<file path="config.mk">
export PLATFORM = asap7
export DESIGN_NAME = ef_smsdac_mse_sbp
export DESIGN_NICKNAME = d
export VERILOG_FILES = /design/src/rtl/ef_smsdac_pkg.sv /design/src/rtl/ef_smsdac_seqgen.sv /design/src/rtl/ef_smsdac_mse_sbp.sv
export SDC_FILE = /design/constraint.sdc
export NUM_CORES = 1
export LEC_CHECK = 0
export BUFFER_PORTS_ARGS = -buffer_cell BUFx3_ASAP7_75t_R
export CORE_MARGIN = 1
export CORE_UTILIZATION = 37
export CORNER = BC
export CTS_BUF_LIST = BUFx16f_ASAP7_75t_R
export DETAILED_ROUTE_END_ITERATION = 8
export GPL_TIMING_DRIVEN = 0
export HOLD_SLACK_MARGIN = 8.0
export PLACE_DENSITY = 0.57
export SLEW_MARGIN = 20
export SYNTH_ARGS = -nofsm -noshare
export SYNTH_HDL_FRONTEND = slang
export SYNTH_SLANG_ARGS = --single-unit
</file>
<file path="constraint.sdc">
# times in ps, capacitances in fF
create_clock -name clk -period 340 [get_ports clk]
set_input_delay 51 -clock clk [delete_from_list [all_inputs] [get_ports clk]]
set_output_delay 51 -clock clk [all_outputs]
set_load 1 [all_outputs]
</file>
<file path="src/rtl/ef_smsdac_pkg.sv">
// Shared encodings for the split-segment DAC element shuffler: modes, phases, monitor width.
// Combinational content only; no latency or flow control lives here.
package ef_smsdac_pkg;

   typedef enum logic [1:0] {
      MODE_STATIC = 2'd0,
      MODE_SHAPE1 = 2'd1,
      MODE_SHAPE2 = 2'd2,
      MODE_RANDOM = 2'd3
   } mode_e;

   typedef enum logic [1:0] {
      P0 = 2'd0,
      P1 = 2'd1,
      P2 = 2'd2,
      P3 = 2'd3
   } phase_e;

   localparam int MON_W = 8;
   localparam logic signed [MON_W-1:0] ACC_MAX = 8'sd127;
   localparam logic signed [MON_W-1:0] ACC_MIN = -8'sd127;

endpackage

</file>
<file path="src/rtl/ef_smsdac_seqgen.sv">
// Split-polarity sequence generator: s is combinational from the current phase/pol state.
// State advances only on accepted odd codes; a mode change forces P0/pol=0 on the next edge.
module ef_smsdac_seqgen
   import ef_smsdac_pkg::*;
(
   input  logic       clk,
   input  logic       rst,
   input  logic [1:0] mode,
   input  logic       r,
   input  logic       adv,
   input  logic       odd,
   output logic       s
);

   phase_e     phase, phase_nxt;
   logic       pol, pol_nxt;
   logic [1:0] mode_q;
   logic       step;

   assign step = adv & odd;

   always_ff @(posedge clk) begin
      if (rst) begin
         phase  <= P0;
         pol    <= 1'b0;
         mode_q <= mode;
      end else begin
         phase  <= phase_nxt;
         pol    <= pol_nxt;
         mode_q <= mode;
      end
   end

   always_comb begin
      s         = 1'b1;
      phase_nxt = phase;
      pol_nxt   = pol;
      case (mode_e'(mode))
         MODE_STATIC: s = 1'b1;
         MODE_RANDOM: s = r;
         MODE_SHAPE1: begin
            if (phase == P0) begin
               s = r;
               if (step) begin
                  pol_nxt   = r;
                  phase_nxt = P1;
               end
            end else begin
               s = ~pol;
               if (step) phase_nxt = P0;
            end
         end
         MODE_SHAPE2: begin
            case (phase)
               P0: begin
                  s = r;
                  if (step) begin
                     pol_nxt   = r;
                     phase_nxt = P1;
                  end
               end
               P1: begin
                  s = ~pol;
                  if (step) phase_nxt = P2;
               end
               P2: begin
                  s = ~pol;
                  if (step) phase_nxt = P3;
               end
               default: begin
                  s = pol;
                  if (step) phase_nxt = P0;
               end
            endcase
         end
         default: s = 1'b1;
      endcase
      // A mode change wins over any advance requested in the same cycle.
      if (mode != mode_q) begin
         phase_nxt = P0;
         pol_nxt   = 1'b0;
      end
   end

endmodule

</file>
<file path="src/rtl/ef_smsdac_mse_sbp.sv">
// Splits v = x + x_c into two halves y_a + y_b = v; one-cycle registered output, valid/ready skid-free.
// Optional error monitor (err_acc, err_flag) compiled in with EF_SMSDAC_ERRMON_EN.
module ef_smsdac_mse_sbp
   import ef_smsdac_pkg::*;
#(
   parameter int W = 4
) (
   input  logic                    clk,
   input  logic                    rst,
   input  logic [1:0]              mode,
   input  logic                    r,
   input  logic                    in_valid,
   output logic                    in_ready,
   input  logic [W-1:0]            x,
   input  logic                    x_c,
   output logic                    out_valid,
   input  logic                    out_ready,
   output logic [W-1:0]            y_a,
   output logic [W-1:0]            y_b
`ifdef EF_SMSDAC_ERRMON_EN
   ,
   output logic signed [MON_W-1:0] err_acc,
   output logic                    err_flag
`endif
);

   logic [W:0]   v;
   logic [W-1:0] half;
   logic [W-1:0] ya_nxt, yb_nxt;
   logic         acc, odd, s;

   assign v        = {1'b0, x} + (W+1)'(x_c);
   assign odd      = v[0];
   assign half     = v[W:1];
   assign in_ready = ~out_valid | out_ready;
   assign acc      = in_valid & in_ready;

   ef_smsdac_seqgen u_seqgen (
      .clk  (clk),
      .rst  (rst),
      .mode (mode),
      .r    (r),
      .adv  (acc),
      .odd  (odd),
      .s    (s)
   );

   // Odd codes put the extra unit on the half selected by s.
   always_comb begin
      ya_nxt = half;
      yb_nxt = half;
      if (odd) begin
         if (s) ya_nxt = half + 1'b1;
         else   yb_nxt = half + 1'b1;
      end
   end

   always_ff @(posedge clk) begin
      if (rst) begin
         out_valid <= 1'b0;
         y_a       <= '0;
         y_b       <= '0;
      end else if (acc) begin
         out_valid <= 1'b1;
         y_a       <= ya_nxt;
         y_b       <= yb_nxt;
      end else if (out_ready) begin
         out_valid <= 1'b0;
      end
   end

`ifdef EF_SMSDAC_ERRMON_EN
   logic [1:0] mon_mode_q;
   logic       mon_chg, shaped;

   assign mon_chg = (mode != mon_mode_q);
   assign shaped  = (mode == MODE_SHAPE1) || (mode == MODE_SHAPE2);

   always_ff @(posedge clk) begin
      if (rst) begin
         err_acc    <= '0;
         err_flag   <= 1'b0;
         mon_mode_q <= mode;
      end else begin
         mon_mode_q <= mode;
         if (mon_chg) begin
            err_acc <= '0;
         end else if (acc && odd) begin
            if (s && err_acc != ACC_MAX)       err_acc <= err_acc + 8'sd1;
            else if (!s && err_acc != ACC_MIN) err_acc <= err_acc - 8'sd1;
         end
         // Stale accumulator is ignored in the cycle the mode switches.
         if (!mon_chg && shaped && (err_acc > 8'sd1 || err_acc < -8'sd1))
            err_flag <= 1'b1;
      end
   end
`endif

endmodule

</file>
==> results of run 1 <==
[report_power, final]
group	internal, mW	total, mW	leakage (nW)	switching, mW
sequential	0.0676	0.0698	2.25	0.00217
clock	0.0813	0.110	1.01	0.0291
combinational	0.0262	0.0480	7.95	0.0218
[worst max path at each step]
stage	depth (start not counted)	from	to	slack, ps
3_5_place_dp	8	mode[1]	y_b[3]	125
6_report	6	u_seqgen.phase[0]	y_b[3]	153
3_3_place_gp	8	mode[1]	y_b[3]	127
4_1_cts	6	u_seqgen.phase[0]	y_b[3]	153
2_1_floorplan	7	mode[1]	u_seqgen.phase[1]	145
5_1_grt	6	u_seqgen.phase[0]	y_b[3]	146
[logic make-up after synthesis]
| kind of cell | count (synthesis) |
|---|---|
| DFF | 14 |
| AOI/OAI and AO/OA | 29 |
| and+or+nand+nor | 37 |
| buffers and inverters | 27 |
| xor gates and xnor gates | 8 |
[layout make-up]
class                   count  area [sq um]
multi-input cells          74          8.06
well taps                  44          1.28
inverters                  20         0.875
flip-flops and latches     14          4.08
clock buffers               3         0.962
fillers                   196          18.2
clock inverters             1        0.0583
plain buffers               7         0.685
repair buffers             20          1.75
[metal layers]
metal	track usage	wire length (um)	vias up	share of wire
M3	0.0859	99	38	0.42
M4	0.0151	13	12	0.056
M1	-	-	431	-
M5	0.0278	13	0	0.056
M2	0.117	107	518	0.46
M7	0	0	-	0
M6	0	0	0	0
[synth_stat cells, drive strengths merged (5+ instances only)]
cell / count / share of area
AND2: 5 / 0.032
AND3: 9 / 0.057
AO21: 8 / 0.051
BUF: 7 / 0.050
DFFHQN: 14 / 0.30
INV: 20 / 0.064
NAND2: 8 / 0.051
NOR2: 6 / 0.038
OA21: 6 / 0.045
[layout by cell type, fill, tap and decap left out, types with 3 or more instances in the layout]
master,synthesis,routed
BUFx3,2,22
INVx1,20,20
BUFx2,3,3
AO21x1,8,8
OA211x2,4,4
OR3x1,4,4
BUFx16f,0,3
NAND2x1,8,8
OA21x2,6,6
AND2x2,5,5
AOI221x1,3,3
XNOR2x2,4,4
DFFHQNx1,14,14
AND3x1,9,9
NOR2x1,6,6
XOR2x2,4,4
[flip-flops by register name (all words and copies together) (netlist names)]
| name | flops |
|---|---|
| u_seqgen.mode_q | 2 |
| y_a | 4 |
| out_valid | 1 |
| u_seqgen.pol | 1 |
| u_seqgen.phase | 2 |
| y_b | 4 |
[per-stage QoR]
| stage | setup slack (ps) | util |
|---|---|---|
| CTS | 153 | 0.494 |
| finish | 153 | 0.494 |
| floorplan | 145 | - |
| global route | 146 | 0.494 |
| global placement | 127 | 0.466 |
| detailed placement | 125 | 0.466 |
[worst max-delay path: cells and delay by family, from the launching register on]
family / cells / cell delay [ps]
AOI/OAI and AO/OA: 4 / 75
DFF: 1 / 50
and+or+nand+nor: 2 / 56
==> reports/summary.txt, run 1 <==
Detailed-route wire length = 233 um
Class of the most critical setup path = register to register
Initial Utilization = 0.381
Number of nets in the finished design = 152
Max-slew violation count = 0
Vias = 999
Area of the core = 35.9 sq um
DRC errors left = 0
Number of hold buffers added after CTS = 0
Proportion of register bits with asynchronous set or reset after synthesis = 0
Via count of the first global-routing pass = 1005
DR vias/cell = 5.46
Cell variety after synth = 24
Reg-to-reg slack, setup = 153 ps
Highest Clock Rate = 5.34 GHz
Leftover overflow at the end of global routing = 0
Initial DRT Pass Iterations = 2
Buffers from clock root to sink, at most = 2
Hold path depth = 1
Vertical die dimension = 8.09 um
Seq cells post-synth = 14
Fin Hold WS = 23.7 ps
Sequential cell area fraction in the yosys report = 0.298
Power Total = 228 uW
Global-route wire length before repair = 417 um
Max-cap check violation count = 0
Time the final worst path needs with I/O delays and setup = 187 ps
Number of cells on the worst reg-to-reg path = 6
Placement Cell Area = 16.7 sq um
Root cell of the clock tree = BUFx16f
Type of origin of the critical path = register
Width of the chip = 8.09 um
Cell type of the slowest stage on the worst timing path = DFFHQNx1
Clock tree sinks = 14
Average wire per standard cell = 1.27 um
Clock edge transition at the registers on the reported setup and hold paths = 7 ps
Critical path peak fanout = 6
Worst hold path type = input pin to register
GR Util All Layers = 0.0498
Power density normalized to cell area = 12800 nW/um^2
Largest family of logic cells by synthesized area = compound AO/OA/AOI/OAI gates
Final RePlAce weighted congestion = 0.462
Setup Fix Bufs, Post-CTS = 0
Synthesized net count = 127
Number of top-level design ports = 22
Slew at the pin closest to its max-slew limit = 52.0 ps
Final antenna diode count = 0
Pin count of the biggest net entering global routing = 11
Arithmetic-cell share of the synthesized area counting full adders, half adders and majority gates = 0
Hold path endpoint = u_seqgen.mode_q[1]
Number of hold-slack violations in the final timing report = 0
Site Rows = 22
Number of nets still failing antenna checks after routing = 0
Post-synthesis instance total = 115
Compound-cell area share of the yosys netlist = 0.251
Min-delay src = mode[1]
Layout overhead on the synthesized area = 29.6%
Yosys synthesis warning count = 1
Count of input and output buffers = 20
Final cell count without fillers = 183
Endpoint of the most critical register-to-register path = y_b[3]
Critical path required time = 363 ps
Worst voltage drop across the vdd grid = 5.09 mV
Ordered list of cells on the worst path = OR3x1 > OAI21x1 > AOI221x1 > AND3x1 > AO221x1 > OA211x2
Fraction of the mapped netlist area in simple logic gates = 0.244
CTS-repair resized insts = 0
Clock buffers created by TritonCTS = 3
Setup TNS = 0 ps
Final cycle utilization of the critical path = 0.551
Predominant post-synthesis flop cell = DFFHQNx1
Die outline area = 65.4 sq um
Static leakage = 11.2 nW
Area share of xor/xnor cells in the synthesized design = 0.0936
Final Instance Area = 17.8 sq um
Share of final-layout standard cells stronger than drive strength 1 = 0.403
Biggest cell delay along the critical path = 50 ps
Clock tree from TritonCTS = built
Drt initial violations = 43
Insertion delay to the later sink of the worst-skew pair = 28 ps
Result of the run = complete, no violations
Avg Cell Area, Syn = 0.119 sq um
H-Tree Depth = 1
Worst slew margin = 0.838
Element type at the critical path end = register
DP HPWL = 194 um
CP Data Arrival Time = 210 ps
Dpl cells = 179
Post-synthesis instance area = 13.7 sq um
Final Skew = 1.36 ps
Number of setup violations in the final report = 0
Unrepaired setup endpoints after global routing = false
Worst flop-to-flop path startpoint = u_seqgen.phase[0]
Note: power is estimated with default switching activity, not from simulation.
==> run 2, diff against run 1 <==
==> constraint.sdc (replaced) <==
# times in ps, capacitances in fF
create_clock -name clk -period 174 [get_ports clk]
set_input_delay 26.1 -clock clk [delete_from_list [all_inputs] [get_ports clk]]
set_output_delay 26.1 -clock clk [all_outputs]
set_load 1 [all_outputs]
==> run 2 against run 1 <==
Effect of this change:
- first-iteration DRC count shrank 77%
- cell count up 2.2%
- register-to-register slack worse by 150 ps
- setup slack worse by 150 ps
- via count increased by 2.6%
- critical path depth grew 1
- wire length grew 1.3%
- largest power group unchanged
==> reports/summary.txt, run 2 (synthesis gave the netlist of run 1 again) <==
Sequential Power Share = 0.304 (-0.002)
Leading cell type in the layout, fill and taps excluded = BUFx3
Clock tree from TritonCTS = built
Result of the run = complete, no violations
Critical path's top delay family = compound AO/OA/AOI/OAI gates
Biggest cell delay along the critical path = 44 ps (-6 ps)
Placement Cell Area = 16.9 sq um (+0.78%)
Final RePlAce weighted congestion = 0.469 (+1.6%)
Site Rows = 22 (unchanged)
Max-slew violation count = 0 (unchanged)
Number of nets in the finished design = 156 (+2.6%)
Clock buffers created by TritonCTS = 3 (unchanged)
Highest Clock Rate = 5.79 GHz (+8.3%)
Final cycle utilization of the critical path = 0.993 (+0.443)
WP buf/inv = 1 (+1)
Critical path peak fanout = 7 (+1)
Final cell count without fillers = 187 (+2.2%)
Drt initial violations = 10 (-77%)
Final antenna diode count = 0 (unchanged)
Time the final worst path needs with I/O delays and setup = 173 ps (-14.4 ps)
Setup TNS = 0 ps (unchanged)
Ordered list of cells on the worst path = OR3x1 > OAI21x1 > AOI221x1 > AO21x1 > BUFx6f > OR3x1 > AOI221x1
Leading cell types in the layout, fill and taps excluded = 25 x BUFx3, 19 x INVx1, 13 x DFFHQNx1
Switch share = 0.232 (-0.00118)
Cell type of the slowest stage on the worst timing path = DFFHQNx2
Initial DRT Pass Iterations = 2 (unchanged)
Design internal power = 345 uW (+97%)
Layout overhead on the synthesized area = 33.2%
Max-cap check violation count = 0 (unchanged)
Class of the most critical setup path = register to register
Number of hold-slack violations in the final timing report = 0 (unchanged)
GR Util All Layers = 0.0489 (-0.000889)
Area of the core = 35.9 sq um (unchanged)
Detailed-route wire length = 236 um (+1.3%)
Root cell of the clock tree = BUFx16f
Final Instance Area = 18.3 sq um (+2.8%)
Number of nets still failing antenna checks after routing = 0 (unchanged)
Clock edge transition at the registers on the reported setup and hold paths = 7 ps (about the same)
Width of the chip = 8.09 um (unchanged)
Worst hold path type = input pin to register
Buffers from clock root to sink, at most = 2 (unchanged)
Type of origin of the critical path = register
Count of input and output buffers = 20 (unchanged)
DRC errors left = 0 (unchanged)
M4 wire length = 11 um (-15%)
H-Tree Depth = 1 (unchanged)
Number of setup violations in the final report = 0 (unchanged)
Global-route wire length before repair = 408 um (-2.2%)
Biggest regs = y_a x4, y_b x4
Share of final-layout standard cells stronger than drive strength 1 = 0.448 (+0.0447)
Dpl cells = 179 (unchanged)
Power density normalized to cell area = 24600 nW/um^2 (+91%)
Unrepaired setup endpoints after global routing = true
Final Skew = 1.02 ps (-0.343 ps)
Slew at the pin closest to its max-slew limit = 52.4 ps (+0.469 ps)
Worst slew margin = 0.836 (-0.00147)
Initial Utilization = 0.381 (unchanged)
Clock network power share = 0.479 (-0.005)
Die outline area = 65.4 sq um (unchanged)
Fin Hold WS = 11.1 ps (-12.6 ps)
DP HPWL = 192 um (-0.98%)
Net switching component of the power = 104 uW (+96%)
Element type at the critical path end = register
Insertion delay to the later sink of the worst-skew pair = 28 ps (about the same)
Via count of the first global-routing pass = 968 (-3.7%)
M3 WL = 100 um (+1.0%)
DR vias/cell = 5.48 (+0.41%)
Clock tree sinks = 14 (unchanged)
Critical path required time = 190 ps (-173 ps)
Worst voltage drop across the vdd grid = 6.18 mV (+21%)
Number of top-level design ports = 22 (unchanged)
M2 routed wirelength after detailed routing = 112 um (+4.7%)
Logic pwr share = 0.217 (+0.006)
Leftover overflow at the end of global routing = 0 (unchanged)
Static leakage = 11.8 nW (+4.9%)
Vertical die dimension = 8.09 um (unchanged)
Vias = 1025 (+2.6%)
Average wire per standard cell = 1.26 um (-0.88%)
CP Data Arrival Time = 189 ps (-21 ps)
Pin count of the biggest net entering global routing = 11 (unchanged)
[run 2: cell count changes in the layout (fill, tap and decap cells not counted)]
cell	before	now
DFFHQNx2	0	1
AND3x4	0	1
AND3x2	0	1
AND3x1	9	7
INVx1	20	19
BUFx3	22	25
DFFHQNx1	14	13
INVx2	1	2
BUFx2	3	4
[run 2: final cells by class]
cell class / instances / area, sq um
Buffer: 6 / 0.612
Clock buffer: 3 / 0.962
Clock inverter: 1 / 0.0583
Fill cell: 198 / 17.7
Inverter: 20 / 0.889
Multi-Input combinational cell: 74 / 8.19
Sequential cell: 14 / 4.10
Tap cell: 44 / 1.28
Timing Repair Buffer: 25 / 2.16
[run 2: stage by stage]
stage | power [mW] | util | worst slack [ps]
after CTS | 0.449 | 0.502 | 0.0670
after global routing | 0.459 | 0.508 | -4.63
after global placement | 0.234 | 0.470 | -10.1
after detailed placement | 0.234 | 0.470 | -10.4
after floorplan | 0.208 | - | -0.162
final | 0.448 | 0.508 | 1.14
[run 2: path summary, 6_finish.rpt]
check	startpoint	end	slack [ps]	cells past startpoint
max	u_seqgen.phase[0]	y_a[3]	1	7
min	mode[1]	u_seqgen.mode_q[1]	11	2
max reg2reg	u_seqgen.phase[0]	y_a[3]	1	7
min reg2reg	y_a[3]	y_a[3]	43	1
[run 2: power by group through the flow]
stage / clock, mW / sequential (mW) / combinational (mW)
floorplan: 0 / 0.138 / 0.0695
CTS: 0.216 / 0.136 / 0.0963
finish: 0.215 / 0.136 / 0.0973
global route: 0.220 / 0.137 / 0.102
global placement: 0 / 0.139 / 0.0955
detailed placement: 0 / 0.139 / 0.0956
[run 2: repair_timing]
| item | 4_1_cts | 5_1_grt |
|---|---|---|
| hold endpoints to repair | 2 | 0 |
| hold buffers | 2 | 0 |
| setup buffers | 1 | 2 |
| gates cloned | 0 | 0 |
| gates resized for setup | 1 | 2 |
| endpoints found under the setup margin | 7 | 5 |
| pin swaps | 0 | 2 |
[run 2: routing by layer]
metal,global-route usage,share of wire,vias up
M4,0.0145,0.047,12
M2,0.116,0.47,538
M7,0,0,-
M3,0.0840,0.42,36
M6,0,0,0
M1,-,-,439
M5,0.0258,0.042,0
